$ cat src/rtl/bht_predictor.sv
// Branch history table of saturating counters with combinational lookup and registered update.
// Define BHT_GSHARE_EN to XOR a global history register into the lookup index (gshare); default is bimodal.
module bht_predictor #(
    parameter int ENTRIES   = 16,
    parameter int CTR_BITS  = 2,
    parameter int INDEX_LSB = 2,
    localparam int IDX_W    = $clog2(ENTRIES)
) (
    input  logic             clk,
    input  logic             rst_n,
    input  logic             lookup_en,
    input  logic [31:0]      lookup_pc,
    input  logic [31:0]      offset,
    output logic [31:0]      branch_addr,
    output logic             prediction,
    output logic [IDX_W-1:0] pred_idx,
    input  logic             update_en,
    input  logic [IDX_W-1:0] update_idx,
    input  logic             update_taken,
    input  logic             update_pred,
    output logic [15:0]      mispredict_cnt
);

    // Weakly not-taken: MSB clear, all lower bits set.
    localparam logic [CTR_BITS-1:0] CTR_RST = (CTR_BITS == 1) ? '0 :
                                              CTR_BITS'((1 << (CTR_BITS - 1)) - 1);
    localparam logic [CTR_BITS-1:0] CTR_MAX = '1;

    logic [CTR_BITS-1:0] ctr_reg [ENTRIES];
    logic [CTR_BITS-1:0] ctr_cur;
    logic [CTR_BITS-1:0] ctr_next;
    logic [15:0]         mis_reg;
    logic [IDX_W-1:0]    pc_slice;

    assign branch_addr = lookup_pc + offset;
    assign pc_slice    = lookup_pc[INDEX_LSB +: IDX_W];

`ifdef BHT_GSHARE_EN
    logic [IDX_W-1:0] ghr_reg;

    always_ff @(posedge clk or negedge rst_n) begin
        if (!rst_n) begin
            ghr_reg <= '0;
        end else if (update_en) begin
            ghr_reg <= {ghr_reg[IDX_W-2:0], update_taken};
        end
    end

    assign pred_idx = pc_slice ^ ghr_reg;
`else
    assign pred_idx = pc_slice;
`endif

    // Lookup reads the pre-update table; there is deliberately no bypass from the update port.
    assign prediction = lookup_en & rst_n & ctr_reg[pred_idx][CTR_BITS-1];

    assign ctr_cur = ctr_reg[update_idx];

    always_comb begin
        ctr_next = ctr_cur;
        if (update_taken) begin
            if (ctr_cur != CTR_MAX) ctr_next = ctr_cur + 1'b1;
        end else begin
            if (ctr_cur != '0) ctr_next = ctr_cur - 1'b1;
        end
    end

    always_ff @(posedge clk or negedge rst_n) begin
        if (!rst_n) begin
            for (int i = 0; i < ENTRIES; i++) ctr_reg[i] <= CTR_RST;
        end else if (update_en) begin
            for (int i = 0; i < ENTRIES; i++) begin
                if (update_idx == IDX_W'(i)) ctr_reg[i] <= ctr_next;
            end
        end
    end

    always_ff @(posedge clk or negedge rst_n) begin
        if (!rst_n) begin
            mis_reg <= '0;
        end else if (update_en && (update_taken != update_pred) && (mis_reg != 16'hFFFF)) begin
            mis_reg <= mis_reg + 16'd1;
        end
    end

    assign mispredict_cnt = mis_reg;

endmodule

$ cat config.mk
export PLATFORM = asap7
export DESIGN_NAME = bht_predictor
export DESIGN_NICKNAME = d
export VERILOG_FILES = /design/src/rtl/bht_predictor.sv
export SDC_FILE = /design/constraint.sdc
export NUM_CORES = 1
export LEC_CHECK = 0
export ABC_AREA = 1
export CAP_MARGIN = 20
export CELL_PAD_IN_SITES_DETAIL_PLACEMENT = 1
export CELL_PAD_IN_SITES_GLOBAL_PLACEMENT = 2
export CORE_MARGIN = 1
export CORE_UTILIZATION = 36
export CORNER = TC
export DETAILED_ROUTE_END_ITERATION = 12
export DONT_BUFFER_PORTS = 1
export GPL_TIMING_DRIVEN = 0
export PLACE_DENSITY_LB_ADDON = 0.15
export SETUP_SLACK_MARGIN = 15.0
export SYNTH_ARGS = -nofsm -noshare
export SYNTH_HDL_FRONTEND = slang
export SYNTH_SLANG_ARGS = --single-unit
$ cat constraint.sdc
# times in ps, capacitances in fF
create_clock -name clk -period 510 [get_ports clk]
set_input_delay 153 -clock clk [delete_from_list [all_inputs] [get_ports clk]]
set_output_delay 153 -clock clk [all_outputs]
set_load 2 [all_outputs]
$ cat asap7_excerpts/config.mk
# From asap7/config.mk (excerpt)
# A value set with ?= is a default, which the design's own settings replace.
export DONT_USE_CELLS          = *x1p*_ASAP7* *xp*_ASAP7*
export DONT_USE_CELLS          += SDF* ICG*
export IO_PLACER_H             ?= M4
export IO_PLACER_V             ?= M5
export PLACE_DENSITY ?= 0.60
export MIN_ROUTING_LAYER       ?= M2
export MIN_CLK_ROUTING_LAYER   ?= M4
export MAX_ROUTING_LAYER       ?= M7
$ cat asap7_excerpts/tech.lef
# From asap7/lef/asap7_tech_1x_201209.lef (excerpt)
LAYER M1
  TYPE ROUTING ;
  DIRECTION VERTICAL ;
  PITCH 0.036 ;
  WIDTH 0.018 ;
END M1
LAYER M2
  TYPE ROUTING ;
  DIRECTION HORIZONTAL ;
  WIDTH 0.018 ;
  PITCH 0.045 0.036 ;
END M2
LAYER M3
  TYPE ROUTING ;
  DIRECTION VERTICAL ;
  PITCH 0.036 ;
  WIDTH 0.018 ;
END M3
LAYER M4
  TYPE ROUTING ;
  DIRECTION HORIZONTAL ;
  PITCH 0.048 ;
  WIDTH 0.024 ;
END M4
LAYER M5
  TYPE ROUTING ;
  DIRECTION VERTICAL ;
  PITCH 0.048 ;
  WIDTH 0.024 ;
END M5
LAYER M6
  TYPE ROUTING ;
  DIRECTION HORIZONTAL ;
  PITCH 0.064 ;
  WIDTH 0.032 ;
END M6
LAYER M7
  TYPE ROUTING ;
  DIRECTION VERTICAL ;
  PITCH 0.064 ;
  WIDTH 0.032 ;
  TYPE ROUTING ;
  DIRECTION VERTICAL ;
END M7
# From asap7/lef/asap7sc7p5t_28_R_1x_220121a.lef (excerpt)
SITE asap7sc7p5t
  CLASS CORE ;
  SIZE 0.054 BY 0.270 ;
END asap7sc7p5t
$ cat asap7_excerpts/setRC.tcl
# From asap7/setRC.tcl (excerpt)
# Resistance in kohm and capacitance in fF, per um of wire. Final timing uses extracted values instead.
set_layer_rc -layer M2 -resistance 4.62311E-02 -capacitance 1.84542E-01
set_layer_rc -layer M3 -resistance 3.63251E-02 -capacitance 1.53955E-01
set_layer_rc -layer M4 -resistance 2.03083E-02 -capacitance 1.89434E-01
set_layer_rc -layer M5 -resistance 1.93005E-02 -capacitance 1.71593E-01
set_layer_rc -layer M6 -resistance 1.18619E-02 -capacitance 1.76146E-01
set_layer_rc -layer M7 -resistance 1.25311E-02 -capacitance 1.47030E-01
set_wire_rc -signal -resistance 3.23151E-02 -capacitance 1.73323E-01
set_wire_rc -clock -resistance 5.13971E-02 -capacitance 1.44549E-01
$ cat asap7_excerpts/cells.lib
/* Parts of the Liberty data used for synthesis and timing (excerpt, values as in the source). It
   holds, for a selection of cell families, the type with the most total area after synthesis (run
   1). It also covers part of the worst setup path after layout (run 1). Some of that path's arcs
   have their delay table, with only the index points near the path's slews and loads. Of an arc's
   conditions, only those that set its delay on the path are kept. All files have the units and
   conditions of the first. Everything else is left out. */
/* asap7/lib/NLDM/asap7sc7p5t_AO_RVT_TT_nldm_211120.lib.gz */
library (asap7sc7p5t_AO_RVT_TT_nldm_211120) {
  delay_model : table_lookup;
  capacitive_load_unit (1,ff);
  leakage_power_unit : "1pW";
  time_unit : "1ps";
  voltage_unit : "1V";
  input_threshold_pct_fall : 50;
  input_threshold_pct_rise : 50;
  nom_temperature : 25;
  nom_voltage : 0.7;
  output_threshold_pct_fall : 50;
  output_threshold_pct_rise : 50;
  slew_lower_threshold_pct_fall : 10;
  slew_lower_threshold_pct_rise : 10;
  slew_upper_threshold_pct_fall : 90;
  slew_upper_threshold_pct_rise : 90;
  operating_conditions (PVT_0P7V_25C) {
    process : 1;
    temperature : 25;
    voltage : 0.7;
  }
  cell (AOI21x1_ASAP7_75t_R) {
    area : 0.11664;
    leakage_power () {
      value : 126.959;
    }
    pin (Y) {
      direction : output;
      function : "(!A1 * !B) + (!A2 * !B)";
      max_capacitance : 23.04;
    }
    pin (A1) {
      direction : input;
      capacitance : 1.11252;
      rise_capacitance : 1.09883;
      fall_capacitance : 1.11252;
    }
    pin (A2) {
      direction : input;
      capacitance : 0.963289;
      rise_capacitance : 0.963289;
      fall_capacitance : 0.962465;
    }
    pin (B) {
      direction : input;
      capacitance : 1.13437;
      rise_capacitance : 1.13437;
      fall_capacitance : 1.1324;
    }
  }
}
/* asap7/lib/NLDM/asap7sc7p5t_OA_RVT_TT_nldm_211120.lib.gz */
library (asap7sc7p5t_OA_RVT_TT_nldm_211120) {
  lu_table_template (delay_template_7x7_x1) {
    variable_1 : input_net_transition;
    variable_2 : total_output_net_capacitance;
  }
  cell (OAI21x1_ASAP7_75t_R) {
    area : 0.11664;
    pin (Y) {
      direction : output;
      function : "(!A1 * !A2) + (!B)";
      max_capacitance : 46.08;
      timing () {
        related_pin : "A2";
        timing_sense : negative_unate;
        timing_type : combinational;
        cell_rise (delay_template_7x7_x1) {
          index_1 ("5, 10, 20, 40");
          index_2 ("0.72, 1.44, 2.88, 5.76");
          values ( \
            "10.3322, 13.1683, 18.7966, 29.9517", \
            "11.6909, 14.5349, 20.1832, 31.3675", \
            "14.1583, 17.2087, 22.8561, 34.0502", \
            "17.7709, 21.4119, 27.9083, 39.3948" \
          );
        }
      }
    }
    pin (A1) {
      direction : input;
      capacitance : 1.1124;
      rise_capacitance : 1.1124;
      fall_capacitance : 1.09705;
    }
    pin (A2) {
      direction : input;
      capacitance : 0.952497;
      rise_capacitance : 0.952497;
      fall_capacitance : 0.952422;
    }
    pin (B) {
      direction : input;
      capacitance : 1.25069;
      rise_capacitance : 1.24855;
      fall_capacitance : 1.25069;
    }
  }
}
/* asap7/lib/NLDM/asap7sc7p5t_SEQ_RVT_TT_nldm_220123.lib */
library (asap7sc7p5t_SEQ_RVT_TT_nldm_220123) {
  cell (DFFASRHQNx1_ASAP7_75t_R) {
    area : 0.37908;
    leakage_power () {
      value : 288.555;
    }
    pin (QN) {
      direction : output;
      function : "IQN";
      max_capacitance : 46.08;
    }
    pin (CLK) {
      direction : input;
      capacitance : 0.462899;
      rise_capacitance : 0.462899;
      fall_capacitance : 0.461096;
    }
    pin (D) {
      direction : input;
      capacitance : 0.561679;
      rise_capacitance : 0.561679;
      fall_capacitance : 0.558755;
    }
    pin (RESETN) {
      direction : input;
      capacitance : 0.73979;
      rise_capacitance : 0.73979;
      fall_capacitance : 0.737324;
    }
    pin (SETN) {
      direction : input;
      capacitance : 1.07945;
      rise_capacitance : 1.07724;
      fall_capacitance : 1.07945;
    }
    ff (IQN,IQNN) {
      clear : "!SETN";
      clocked_on : "CLK";
      next_state : "!D";
      preset : "!RESETN";
    }
  }
}
/* asap7/lib/NLDM/asap7sc7p5t_SIMPLE_RVT_TT_nldm_211120.lib.gz */
library (asap7sc7p5t_SIMPLE_RVT_TT_nldm_211120) {
  lu_table_template (delay_template_7x7_x1) {
    variable_1 : input_net_transition;
    variable_2 : total_output_net_capacitance;
  }
  cell (FAx1_ASAP7_75t_R) {
    area : 0.20412;
    pin (CON) {
      direction : output;
      function : "(!A * !B) + (!A * !CI) + (!B * !CI)";
      max_capacitance : 46.08;
      timing () {
        related_pin : "CI";
        timing_sense : negative_unate;
        timing_type : combinational;
        when : "(!A * B)";
        cell_rise (delay_template_7x7_x1) {
          index_1 ("10, 20");
          index_2 ("0.72, 1.44");
          values ( \
            "20.0723, 25.8776", \
            "23.0903, 28.9828" \
          );
        }
      }
    }
    pin (SN) {
      direction : output;
      function : "(A * B * !CI) + (A * !B * CI) + (!A * B * CI) + (!A * !B * !CI)";
      max_capacitance : 46.08;
    }
    pin (A) {
      direction : input;
      capacitance : 1.82696;
      rise_capacitance : 1.82329;
      fall_capacitance : 1.82696;
    }
    pin (B) {
      direction : input;
      capacitance : 1.99671;
      rise_capacitance : 1.99586;
      fall_capacitance : 1.99671;
    }
    pin (CI) {
      direction : input;
      capacitance : 1.49446;
      rise_capacitance : 1.4923;
      fall_capacitance : 1.49446;
    }
  }
  cell (NAND2x1_ASAP7_75t_R) {
    area : 0.08748;
    leakage_power () {
      value : 91.2355;
    }
    pin (Y) {
      direction : output;
      function : "(!A) + (!B)";
      max_capacitance : 46.08;
      timing () {
        related_pin : "A";
        timing_sense : negative_unate;
        timing_type : combinational;
        cell_fall (delay_template_7x7_x1) {
          index_1 ("20, 40");
          index_2 ("0.72, 1.44");
          values ( \
            "10.6367, 13.1409", \
            "13.2224, 16.3091" \
          );
        }
      }
    }
    pin (A) {
      direction : input;
      capacitance : 0.990183;
      rise_capacitance : 0.990183;
      fall_capacitance : 0.953971;
    }
    pin (B) {
      direction : input;
      capacitance : 0.990331;
      rise_capacitance : 0.988843;
      fall_capacitance : 0.990331;
    }
  }
  cell (NOR2x1_ASAP7_75t_R) {
    area : 0.08748;
    leakage_power () {
      value : 82.0628;
    }
    pin (Y) {
      direction : output;
      function : "(!A * !B)";
      max_capacitance : 46.08;
      timing () {
        related_pin : "B";
        timing_sense : negative_unate;
        timing_type : combinational;
        cell_fall (delay_template_7x7_x1) {
          index_1 ("5, 10, 20");
          index_2 ("0.72, 1.44");
          values ( \
            "7.43746, 9.9339", \
            "9.06089, 11.5417", \
            "11.6821, 14.8341" \
          );
        }
      }
    }
    pin (A) {
      direction : input;
      capacitance : 1.00136;
      rise_capacitance : 0.963743;
      fall_capacitance : 1.00136;
    }
    pin (B) {
      direction : input;
      capacitance : 1.01718;
      rise_capacitance : 1.01718;
      fall_capacitance : 1.01471;
    }
  }
  cell (XOR2x2_ASAP7_75t_R) {
    area : 0.16038;
    pin (Y) {
      direction : output;
      function : "(A * !B) + (!A * B)";
      max_capacitance : 92.16;
      timing () {
        related_pin : "A";
        timing_sense : negative_unate;
        timing_type : combinational;
        when : "B";
        cell_rise (delay_template_7x7_x1) {
          index_1 ("5, 10, 20");
          index_2 ("1.44, 2.88");
          values ( \
            "32.1664, 35.9781", \
            "33.7981, 37.603", \
            "37.0541, 40.8184" \
          );
        }
      }
    }
    pin (A) {
      direction : input;
      capacitance : 0.920837;
      rise_capacitance : 0.839147;
      fall_capacitance : 0.920837;
    }
    pin (B) {
      direction : input;
      capacitance : 0.972031;
      rise_capacitance : 0.972031;
      fall_capacitance : 0.964337;
    }
  }
}
* Yosys cells after proc, flatten, opt, wreduce, memory -nomap -nowiden
Index checks and enable logic that the tools add are counted.
W data, S select, Z words.
** Word-level totals
- Register bits after elaboration :: 48
- Bits of input ports :: 74
- Output and inout bits :: 53
** Cells by class
- $add $sub $neg :: 4
- Magnitude comparators :: 2
- Equality and inequality tests :: 18
- Multiplexer cells :: 9
- Bitwise gates (word level) :: 4
- Reductions and logical operators :: 20
** Operators by type and width (count)
- $add A32 B32 Y32 :: 1
- $eq A4 B4 Y1 const B :: 8
- $reduce_and A2 Y1 :: 16
- $add A16 B1 Y16 const B :: 1
- $bmux W2 S4 :: 2
- $eq A4 B3 Y1 const B :: 4
- $ne A16 B16 Y1 const B :: 1
- $mux W2 :: 7
- $ge A5 B5 Y1 const B :: 2
- $not A4 Y5 :: 2
- $eq A4 B2 Y1 const B :: 2
- $eq A4 B1 Y1 const B :: 1
- $logic_not A4 Y1 :: 1
- $add A2 B1 Y2 const B :: 1
- $and A1 B1 Y1 :: 2
- $logic_and A1 B1 Y1 :: 2
- $ne A2 B2 Y1 const B :: 1
- $reduce_bool A2 Y1 :: 1
- $sub A2 B1 Y2 const B :: 1
- $ne A1 B1 Y1 :: 1

* Logic depth before layout (Yosys ltp)
Gate-level depths: netlist (run 1).
- Word-level depth :: 7
- Gate-level depth with buffers :: 12
- Depth with buffers taken out :: 12

* Least setup slack after synthesis (run 1)
OpenSTA, ideal clock, no wires.
- Path type :: in2out
- Start :: in offset[0]
- End :: out branch_addr[22]
- Data arrival time :: 381.2 ps
- Required time :: 357.0 ps
- Setup slack :: -24.2 ps
- Cell stages on the path :: 11
- Cell sequence :: NAND2x1 > INVx1 > FAx1 > INVx1 > NAND2x1 > NOR2x1 > OAI21x1 > NOR2x1 > OAI21x1 > NAND2x1 > XOR2x2
** Between the ends
- Cells in the longest elaborated chain, start to end :: 1
** RTL lines
- start, declared :: RTL line 13 : input logic [31:0] offset,
- $add A32 B32 Y32 :: RTL line 35 : assign branch_addr = lookup_pc + offset;
- end, declared :: RTL line 14 : output logic [31:0] branch_addr,
Every way passes these cells.

* Worst setup path in the final report (run 1)
- Start :: in lookup_pc[0]
- End :: out branch_addr[22]
** Between the ends
- Cells in the longest elaborated chain, start to end :: 1
** RTL lines
- start, declared :: RTL line 12 : input logic [31:0] lookup_pc,
- $add A32 B32 Y32 :: RTL line 35
Every way passes these cells.

* Use of the excerpt's cells after synthesis (run 1)
** Instances and area
- DFFASRHQNx1 :: count 48, total area 18.196 um^2
- AOI21x1 :: count 107, total area 12.480 um^2
- NAND2x1 :: count 125, total area 10.935 um^2
- NOR2x1 :: count 119, total area 10.410 um^2
- XOR2x2 :: count 55, total area 8.821 um^2
- OAI21x1 :: count 63, total area 7.348 um^2
- FAx1 :: count 1, total area 0.204 um^2
- other types (25) :: count 292, total area 24.042 um^2
- all cells :: count 810, total area 92.437 um^2

* Slew, load and delay along the final worst setup path (run 1)
Extracted parasitics: loads include the wires, and delays are computed at the effective capacitance, not at the whole load.
** Start of the path
- Path type :: in2out
- Arrival at the input port :: 153.0 ps
** Arcs
- NAND2x2 :: pins A->Y, edge in and out fall->rise, wire delay to the input 0.3 ps, input transition 0.8 ps, output load 2.52 fF, arc delay 11.0 ps, output arrival 164.3 ps
- INVx2 :: pins A->Y, edge in and out rise->fall, wire delay to the input 0.6 ps, input transition 17.5 ps, output load 2.35 fF, arc delay 10.9 ps, output arrival 175.8 ps
- FAx1 :: pins CI->CON, edge in and out fall->rise, wire delay to the input 0.2 ps, input transition 12.4 ps, output load 1.06 fF, arc delay 23.5 ps, output arrival 199.5 ps
- INVx1 :: pins A->Y, edge in and out rise->fall, wire delay to the input 0.2 ps, input transition 38.7 ps, output load 3.21 fF, arc delay 25.2 ps, output arrival 224.8 ps
- NAND2x1 :: pins B->Y, edge in and out fall->rise, wire delay to the input 0.3 ps, input transition 30.4 ps, output load 1.16 fF, arc delay 18.1 ps, output arrival 243.2 ps
- NOR2x1 :: pins B->Y, edge in and out rise->fall, wire delay to the input 0.1 ps, input transition 19.3 ps, output load 1.15 fF, arc delay 13.3 ps, output arrival 256.6 ps
- OAI21x1 :: pins A2->Y, edge in and out fall->rise, wire delay to the input 0.1 ps, input transition 16.2 ps, output load 3.30 fF, arc delay 23.3 ps, output arrival 280.1 ps
- NOR2x1 :: pins A->Y, edge in and out rise->fall, wire delay to the input 0.4 ps, input transition 36.5 ps, output load 2.96 fF, arc delay 27.1 ps, output arrival 307.6 ps
- OAI21x1 :: pins A2->Y, edge in and out fall->rise, wire delay to the input 0.2 ps, input transition 30.1 ps, output load 1.67 fF, arc delay 20.2 ps, output arrival 328.0 ps
- NAND2x1 :: pins A->Y, edge in and out rise->fall, wire delay to the input 0.3 ps, input transition 26.0 ps, output load 1.09 fF, arc delay 12.7 ps, output arrival 341.1 ps
- XOR2x2 :: pins A->Y, edge in and out fall->rise, wire delay to the input 0.1 ps, input transition 14.0 ps, output load 2.44 fF, arc delay 37.6 ps, output arrival 378.8 ps
** End of the path
- Data arrival time :: 379.2 ps
- Required time :: 357.0 ps
- Setup slack :: -22.2 ps

==> qor.yml, run 1 <==
status: "finished with violations"
failed_checks: "negative setup slack"
yosysSeqAreaShare_pct: 19.7
routed_wirelength_um: 2230
p_per_area_nw_per_um2: 4850
h-tree-depth: 2
largest_register_ffs: 32
clkSinkCount: 48
place.gp.congestion: 0.562
cts_tree: "built"
final_hold_viol_count: 0
track_usage_pct: 8.37
synth_warnings: 1
drc: 0
slew_headroom_pct: 72.1
place_ws_ps: -45.2
grt.overflow.total: 0
fin_nets: 965
cp_top_family: "simple AND/OR/NAND/NOR gates"
grt_first_pass_wirelength_um: 3480
crit_chain: "NAND2x2, INVx2, FAx1, INVx1, NAND2x1, NOR2x1, OAI21x1, NOR2x1, OAI21x1, NAND2x1, XOR2x2"
synthArstFlopShare_pct: 100
fill_cells: 1671
ff2ff_path_depth: 8
m2Wirelength_um: 739
worstReg2RegEnd: "mispredict_cnt[1]$_DFFE_PN0P_"
coreArea_um2: 255
path_class: "in -> out"
synth_cell_type_count: 32
die_area_um2: 325
die_h_um: 18.0
routedWlPerCell_um: 2.21
r2r_slack_ps: 194
clkLatencyLatePin_ps: 59
portBuffers: 0
final_cells: 1009
synthToLayoutAreaGrowth_pct: 10.9
synthCells: 810
holdCritPathClass: "in -> async"
fin_ws_ps: -22.2
clk_pin_slew_ps: 27
dp.cells: 975
firstDrtPassIters: 3
cp.arrival_ps: 379
grt_use_m3_pct: 20.4
power_uw: 497
synth-xor-area-share_pct: 12.3
synth_seq_cells: 48
required_ps: 357
slew_viol_final: 0
root_buffer: "BUFx4"
total_leakage_power_uw: 0.0682
postPlaceCellArea_um2: 98.5
std_cell_rows: 59
fmax_mhz: 1880
holdBufCountCts: 0
finClkSkew_ps: 4.21
ant_nets: 0
final_area_um2: 102
setup_viol: 17
synthAdderAreaFrac_pct: 0.789
startpoint_type: "input port"
critPathBufInv: 2
fin_crit_sh_pct: 104
avgSynthCellArea_um2: 0.114
grt_max_degree: 50
hpwl_um: 1940
synth_comb_area_leader: "simple AND/OR/NAND/NOR gates"
critical-path-slowest-cell: "XOR2x2"
rsz0062_at_grt: "true"
period_minus_slack_ps: 532
busiest_layer: "M3"
drv_cap: 0
yosys.area_share.simple_pct: 33.7
initial_core_util_pct: 36.3
multi_input_area_um2: 68.1
diodes: 0
ir_drop_mv: 1.59
wl_m3_um: 1260
m2_usage_pct: 15.5
io_pins: 127
num_vias: 6486
drive_above_1_share_pct: 24.2
cp-end-kind: "output pin"
ff_latch_area_um2: 18.2
worstMarginPinSlew_ps: 89.2
ctsLongestPathBuffers: 2
grt_use_m4_pct: 2.17
path_max_fanout: 3
synth_compound_area_share_pct: 25.6
numCtsBuffers: 5
synthFlopType: "DFFASRHQNx1"
final.setup.tns_ps: -180
viasPerCell: 6.43
synth.cell_area_um2: 92.4
die_w_um: 18.0
slowest_delay_ps: 38
drtIter0Drc: 79
grt_pass1_vias: 6767
routed-wl-m4_um: 141
r2r-start: "mispredict_cnt[0]$_DFFE_PN0P_"
## worst register-to-register path: cells and delay by family, from the launching register on
| family | cells | stage delay (ps) |
|---|---|---|
| AND/OR/NAND/NOR | 7 | 181 |
| flip-flops | 1 | 71 |
| AO/OA/AOI/OAI | 1 | 49 |
## final cells by class
type,instances,share of cell area (%)
clock buffers,7,0.768
multi-input cells,612,66.5
plain buffers,11,1.02
repair buffers,26,2.28
well taps,118,3.36
clock inverters,1,0.0711
flip-flops and latches,48,17.8
inverters,138,6.23
tie cells,48,2.05
## synth_stat cells, types with 5 or more instances
library cell	n	area share, %
OR3x1	5	0.47
XOR2x2	55	9.5
AND3x1	14	1.3
NOR2x1	119	11
XNOR2x2	16	2.8
OAI21x1	63	7.9
AOI22x1	6	0.95
NAND3x1	13	2.3
INVx1	130	6.2
NAND2x2	6	0.95
BUFx2	8	0.63
DFFASRHQNx1	48	20
AO21x1	17	1.6
AOI21x1	107	14
OA21x2	13	1.4
NOR3x1	5	0.87
AND2x2	34	3.2
NAND2x1	125	12
## cells in the final DEF (no fill, tap or decap), types with 16 or more instances in the layout
cell	count
XNOR2x2	16
AOI21x1	107
AND2x2	33
NAND2x1	113
XOR2x2	55
BUFx3	27
NOR2x1	112
DFFASRHQNx1	48
AO21x1	17
OAI21x1	63
INVx1	121
NAND2x2	18
TIEHIx1	48
## repair_timing
item | CTS | global route
endpoints found under the setup margin | 25 | 26
pin swaps | 28 | 19
resized for setup | 12 | 7
setup buffers | 16 | 10
endpoints found under the hold margin | 0 | 0
gates cloned | 0 | 0
## per-stage QoR
step	hold WS, ps	utilization, %
floorplan	67.8	-
global placement	70.5	38.7
detailed placement	71.8	38.7
CTS	64.1	39.8
global route	60.7	40.2
finish	65.5	40.2
## worst max path at each step
stage                                  to  slack [ps]    startpoint  depth (start not counted)
after floorplan           branch_addr[22]          -9     offset[0]                         11
after global placement    branch_addr[22]         -45     offset[0]                         11
after detailed placement  branch_addr[22]         -45     offset[0]                         11
after CTS                 branch_addr[22]         -30  lookup_pc[0]                         11
after global routing      branch_addr[22]         -39  lookup_pc[0]                         11
final                     branch_addr[22]         -22  lookup_pc[0]                         11
## where the power goes
group | leakage [uW] | internal [uW] | total, uW | switching (uW)
combinational | 0.0588 | 111 | 281 | 169
clock | 0.00105 | 28.8 | 65.5 | 36.7
sequential | 0.00833 | 132 | 151 | 18.5
## logic make-up (layout without fill, tap and decap cells)
| logic type | after synthesis | after routing |
|---|---|---|
| other | 1 | 48 |
| AOI/OAI and AO/OA | 207 | 207 |
| buffers and inverters | 149 | 183 |
| and+or+nand+nor | 329 | 329 |
| DFF | 48 | 48 |
| xor gates and xnor gates | 71 | 71 |
| adders and majority gates | 5 | 5 |
## layer usage
layer	part of all wire (%)	vias up
M5	4.1	0
M3	56	239
M2	33	3511
M7	0	-
M1	-	2647
M6	0	0
M4	6.3	89
Note: power is estimated with default switching activity, not from simulation.
==> run 2, diff against run 1 <==
--- a/config.mk
+++ b/config.mk
@@ -12,10 +12,12 @@
 export CORE_MARGIN = 1
 export CORE_UTILIZATION = 36
 export CORNER = TC
+export CTS_CLUSTER_DIAMETER = 8
 export DETAILED_ROUTE_END_ITERATION = 12
 export DONT_BUFFER_PORTS = 1
 export GPL_TIMING_DRIVEN = 0
 export PLACE_DENSITY_LB_ADDON = 0.15
+export REMOVE_ABC_BUFFERS = 1
 export SETUP_SLACK_MARGIN = 15.0
 export SYNTH_ARGS = -nofsm -noshare
 export SYNTH_HDL_FRONTEND = slang
==> run 2 against run 1 <==
Effect of this change: critical endpoint is now branch_addr[18]; the flow still finishes with violations (negative setup slack); clock-buffer cell count stayed put; largest cell class unchanged; register-to-register slack about the same; worst setup slack improved by 7.6 ps.
==> qor.yml, run 2 (synthesis results as in run 1) <==
final.setup.tns_ps: -101  # +79.6 ps
r2r_slack_ps: 194  # about the same
clkSinkCount: 48  # unchanged
ir_drop_mv: 1.82  # +15%
die_w_um: 18.0  # unchanged
setup_viol: 11  # -6
cp.arrival_ps: 372  # -8 ps
power_uw: 493  # -0.81%
h-tree-depth: 2  # unchanged
worstMarginPinSlew_ps: 184  # +94.7 ps
holdCritPathClass: "in -> async"
fin_ws_ps: -14.6  # +7.56 ps
largest_register_ffs: 32  # unchanged
portBuffers: 0  # unchanged
period_minus_slack_ps: 525  # -7.56 ps
drtIter0Drc: 62  # -22%
failed_checks: "negative setup slack"
routedWlPerCell_um: 2.18  # -1.6%
path_class: "in -> out"
fmax_mhz: 1910  # +1.4%
ff2ff_path_depth: 8  # unchanged
clkLatencyLatePin_ps: 59  # about the same
ff_latch_area_um2: 18.2  # unchanged
path_max_fanout: 4  # +1
crit_chain: "NAND2x2, INVx2, FAx1, INVx1, NAND2x1, NOR2x1, OAI21x1, OAI21x1, AO21x1, XOR2x2"
r2r-start: "mispredict_cnt[0]$_DFFE_PN0P_"
diodes: 0  # unchanged
drc: 0  # unchanged
layout_common_cells: "117 x INVx1, 108 x NAND2x1, 108 x NOR2x1"
grt_max_degree: 50  # unchanged
holdBufCountCts: 0  # unchanged
ctsLongestPathBuffers: 2  # unchanged
place.gp.congestion: 0.562  # about the same
total_leakage_power_uw: 0.0679  # -0.47%
final_area_um2: 102  # -0.27%
drv_cap: 0  # unchanged
slowest_delay_ps: 37  # about the same
initial_core_util_pct: 36.3  # unchanged
synthToLayoutAreaGrowth_pct: 10.6
startpoint: "lookup_pc[0]"
numCtsBuffers: 5  # unchanged
io_pins: 127  # unchanged
drive_above_1_share_pct: 24.9  # +0.62 points
required_ps: 357  # about the same
layout_commonest_cell: "INVx1"
cp-end-kind: "output pin"
ant_nets: 0  # unchanged
slew_viol_final: 0  # unchanged
firstDrtPassIters: 3  # unchanged
startpoint_type: "input port"
num_vias: 6548  # +0.96%
grt_use_m3_pct: 17.7  # -2.7 points
track_usage_pct: 8.12  # -0.25 points
grt.overflow.total: 0  # unchanged
cp-endpoint: "branch_addr[18]"
busiest_layer: "M3"
clk_pin_slew_ps: 29  # +2 ps
fin_crit_sh_pct: 103  # -1.5 points
final_hold_viol_count: 0  # unchanged
postPlaceCellArea_um2: 96.9  # -1.6%
grt_first_pass_wirelength_um: 3400  # -2.2%
grt_pass1_vias: 6705  # -0.92%
slew_headroom_pct: 42.5  # -30 points
finClkSkew_ps: 4.62  # +0.401 ps
coreArea_um2: 255  # unchanged
cts_tree: "built"
hold_slack_ps: 65.2  # -0.302 ps
grt_use_m4_pct: 1.77  # -0.40 points
p_per_area_nw_per_um2: 4820  # -0.54%
hpwl_um: 1870  # -3.5%
routed_wirelength_um: 2180  # -2.6%
std_cell_rows: 59  # unchanged
viasPerCell: 6.55  # +2.0%
critical-path-slowest-cell: "XOR2x2"
m2_usage_pct: 17.6  # +2.1 points
multi_input_area_um2: 68.7  # +0.86%
status: "finished with violations"
die_area_um2: 325  # unchanged
fin_nets: 955  # -1.0%
rsz0062_at_grt: "true"
root_buffer: "BUFx4"
worstReg2RegEnd: "mispredict_cnt[1]$_DFFE_PN0P_"
die_h_um: 18.0  # unchanged
crit_top_cell: "OAI21x1"
fill_cells: 1652  # -1.1%
## run 2: changes by cell type in the layout (fill, tap and decap cells not counted), sizes merged
cell,previous run,this run
BUF,44,34
## run 2: layout make-up
| cell class | instances | area share (%) |
|---|---|---|
| repair buffers | 27 | 2.43 |
| multi-input cells | 612 | 67.2 |
| inverters | 138 | 6.31 |
| tie cells | 48 | 2.05 |
| well taps | 118 | 3.37 |
| clock buffers | 7 | 0.742 |
| flip-flops and latches | 48 | 17.8 |
| clock inverters | 1 | 0.0856 |
## run 2: power breakdown
group / switching [uW] / internal [uW]
clock: 37.7 / 27.3
sequential: 18.6 / 132
combinational: 168 / 109
## run 2: worst min path at each step
stage | from | to | slack [ps]
5_1_grt | rst_n | ctr_reg[5]$_DFFE_PN0P_ | 61
4_1_cts | rst_n | ctr_reg[1]$_DFFE_PN0P_ | 64
2_1_floorplan | ctr_reg[24]$_DFFE_PN1P_ | ctr_reg[24]$_DFFE_PN1P_ | 68
3_3_place_gp | ctr_reg[28]$_DFFE_PN1P_ | ctr_reg[28]$_DFFE_PN1P_ | 70
6_report | rst_n | ctr_reg[5]$_DFFE_PN0P_ | 65
3_5_place_dp | ctr_reg[24]$_DFFE_PN1P_ | ctr_reg[24]$_DFFE_PN1P_ | 72
## run 2: metal layers
metal  wire length (um)  vias to the layer above
M1                    -                     2627
M7                    0                        -
M2                  829                     3632
M3                 1110                      213
M5                   96                        0
M6                    0                        0
M4                  135                       76
## run 2: worst max-delay path: cells and delay by family
kind	cells	cell delay [ps]
fa+ha+maj	1	22
simple gates	3	40
xor+xnor	1	37
compound gates	3	84
buf+inv	2	34
## run 2: timing repair
action                     CTS  global route
pin swaps                   44            47
resized for setup           35             9
setup endpoints to repair   23            23
setup buffers               13            16
## run 2: per-stage QoR
step           cells  util (%)  worst slack [ps]
2_1_floorplan    846         -             -24.2
3_3_place_gp     964      38.1             -48.4
3_5_place_dp     964      38.1             -52.0
4_1_cts          985      39.5             -20.1
5_1_grt          999      40.1             -28.0
6_report         999      40.1             -14.6
==> run 3, diff against run 2 <==
--- a/config.mk
+++ b/config.mk
@@ -6,15 +6,15 @@
 export NUM_CORES = 1
 export LEC_CHECK = 0
 export ABC_AREA = 1
+export BUFFER_PORTS_ARGS = -buffer_cell BUFx2_ASAP7_75t_R
 export CAP_MARGIN = 20
 export CELL_PAD_IN_SITES_DETAIL_PLACEMENT = 1
 export CELL_PAD_IN_SITES_GLOBAL_PLACEMENT = 2
 export CORE_MARGIN = 1
-export CORE_UTILIZATION = 36
+export CORE_UTILIZATION = 33
 export CORNER = TC
 export CTS_CLUSTER_DIAMETER = 8
 export DETAILED_ROUTE_END_ITERATION = 12
-export DONT_BUFFER_PORTS = 1
 export GPL_TIMING_DRIVEN = 0
 export PLACE_DENSITY_LB_ADDON = 0.15
 export REMOVE_ABC_BUFFERS = 1
==> run 3 against run 2 <==
Effect of this change: the flow still finishes with violations (negative setup slack); clock-buffer cell count grew 1; sequential share of layout area shrank 2.0 points; hold slack gained 3.7 ps.
==> qor.yml, run 3 (synthesis results as in run 1) <==
place_ws_ps: -91.3  # -39.3 ps
initial_core_util_pct: 33.6  # -2.7 points
ant_nets: 0  # unchanged
fin_ws_ps: -56.5  # -41.9 ps
clkLatencyLatePin_ps: 59  # about the same
required_ps: 357  # about the same
grt_first_pass_wirelength_um: 3450  # +1.6%
ctsLongestPathBuffers: 2  # unchanged
power_uw: 556  # +13%
min_path_cells: 3
fmax_mhz: 1770  # -7.4%
cp_top_family: "simple AND/OR/NAND/NOR gates"
cp-end-kind: "output pin"
std_cell_rows: 61  # +3.4%
cp.arrival_ps: 413  # +42 ps
slew_headroom_pct: 41.0  # -1.5 points
final_cells: 1144  # +15%
routedWlPerCell_um: 1.95  # -10%
rsz0062_at_grt: "true"
path_class: "in -> out"
clkSinkCount: 48  # unchanged
diodes: 0  # unchanged
hpwl_um: 1880  # +0.60%
period_minus_slack_ps: 566  # +41.9 ps
slowest_delay_ps: 36  # -2 ps
die_area_um2: 351  # +8.1%
portBuffers: 126  # +126
num_vias: 7077  # +8.1%
drc: 0  # unchanged
firstDrtPassIters: 2  # -1
root_buffer: "BUFx4"
track_usage_pct: 7.70  # -0.42 points
h-tree-depth: 2  # unchanged
die_h_um: 18.7  # +4.0%
p_seq_share_pct: 27.1  # -3.5 points
drv_cap: 0  # unchanged
place.gp.congestion: 0.564  # +0.30%
crit_chain: "BUFx12f, NAND2x2, INVx2, FAx1, INVx1, NAND2x1, NOR2x1, OAI21x1, NOR2x1, OAI21x1, NAND2x1, XOR2x2, BUFx3"
largest_register_ffs: 32  # unchanged
clk_pin_slew_ps: 29  # about the same
dp.cells: 1094  # +13%
hold_end: "ctr_reg[28]$_DFFE_PN1P_"
holdBufCountCts: 0  # unchanged
finClkSkew_ps: 4.83  # +0.214 ps
cts_tree: "built"
fill_cells: 1904  # +15%
path_max_fanout: 4  # unchanged
synthToLayoutAreaGrowth_pct: 24.4
worstReg2RegEnd: "mispredict_cnt[1]$_DFFE_PN0P_"
grt_pass1_vias: 7001  # +4.4%
io_pins: 127  # unchanged
grt.overflow.total: 0  # unchanged
total_leakage_power_uw: 0.0830  # +22%
p_int_uw: 311  # +16%
viasPerCell: 6.19  # -5.6%
layout_commonest_cell: "INVx1"
numCtsBuffers: 5  # unchanged
ir_drop_mv: 1.61  # -12%
p_comb_share_pct: 61.4  # +5.2 points
p_per_area_nw_per_um2: 4830  # +0.18%
layout_common_cells: "121 x INVx1, 109 x NOR2x1, 107 x NAND2x1, 107 x AOI21x1, 92 x BUFx2"
holdCritPathClass: "reg -> reg"
die_w_um: 18.7  # +4.0%
startpoint: "lookup_pc[0]"
fin_crit_sh_pct: 111  # +8.2 points
r2r-start: "mispredict_cnt[0]$_DFFE_PN0P_"
routed_wirelength_um: 2230  # +2.6%
setup_viol: 26  # +15
p_clk_share_pct: 11.5  # -1.7 points
slew_viol_final: 0  # unchanged
final_hold_viol_count: 0  # unchanged
fin_nets: 1096  # +15%
drtIter0Drc: 66  # +6.5%
swShare_pct: 44.1  # -1.4 points
coreArea_um2: 275  # +7.9%
drive_above_1_share_pct: 34.9  # +10 points
critical-path-slowest-cell: "XOR2x2"
min_from: "ctr_reg[28]$_DFFE_PN1P_"
ff2ff_path_depth: 8  # unchanged
startpoint_type: "input port"
final.setup.tns_ps: -832  # -732 ps
failed_checks: "negative setup slack"
status: "finished with violations"
worstMarginPinSlew_ps: 189  # +4.85 ps
r2r_slack_ps: 190  # -4 ps
critPathBufInv: 4  # +2
grt_max_degree: 50  # unchanged
switchingPower_uw: 245  # +9.2%
run 3: cell types whose count changed in the layout (fill, tap and decap cells not counted), sizes merged:
cell | previous run | this run
BUF | 34 | 176
INV | 139 | 138
run 3: worst max path at each step:
stage          cells past startpoint              end  slack [ps]
6_report                          13  branch_addr[22]         -56
5_1_grt                           13  branch_addr[22]         -69
4_1_cts                           13  branch_addr[22]         -58
3_5_place_dp                      13  branch_addr[22]         -91
3_3_place_gp                      13  branch_addr[22]         -93
2_1_floorplan                     11  branch_addr[22]         -24
run 3: what timing repair did:
action / 4_1_cts / 5_1_grt
endpoints found under the setup margin: 29 / 28
setup buffers: 37 / 5
pin swaps: 59 / 11
resized for setup: 104 / 8
run 3: power by group through the flow:
stage,Sequential (uW),Combinational (uW),Clock [uW]
2_1_floorplan,151,238,0
3_3_place_gp,154,309,0
3_5_place_dp,154,310,0
4_1_cts,151,340,66.3
5_1_grt,152,360,69.3
6_report,151,341,64.2
run 3: worst reg2reg max path: stages, from the launching register on:
cell and delay, ps:
DFFASRHQNx1 70, NOR2x1 28, NAND2x2 24, NOR3x1 28
NAND3x2 33, NOR3x2 34, AOI21x1 48, NAND2x1 19
NAND2x1 16
run 3: through the flow:
step	utilization (%)	hold slack [ps]	cell area [um2]
final	41.9	68.9	115
after global routing	41.9	71.6	115
after CTS	41.6	70.5	114
after detailed placement	38.6	71.1	106
after global placement	38.6	70.3	106
after floorplan	-	67.8	93.5
run 3: routing by layer:
| layer | GRT usage [%] | up-vias | wire length [um] |
|---|---|---|---|
| M7 | 0 | - | 0 |
| M6 | 0 | 0 | 0 |
| M5 | 2.02 | 0 | 99 |
| M4 | 1.12 | 87 | 86 |
| M3 | 16.7 | 200 | 1120 |
| M2 | 17.3 | 3881 | 925 |
| M1 | - | 2909 | - |
run 3: final cells by class:
class	instances	area, um2	share of cell area [%]
tie	48	2.10	1.83
sequential	48	18.2	15.8
tap	122	3.56	3.09
clock buffer	8	0.831	0.722
timing repair buffer	168	15.3	13.3
inverter	138	6.40	5.56
multi-input combinational	612	68.6	59.7
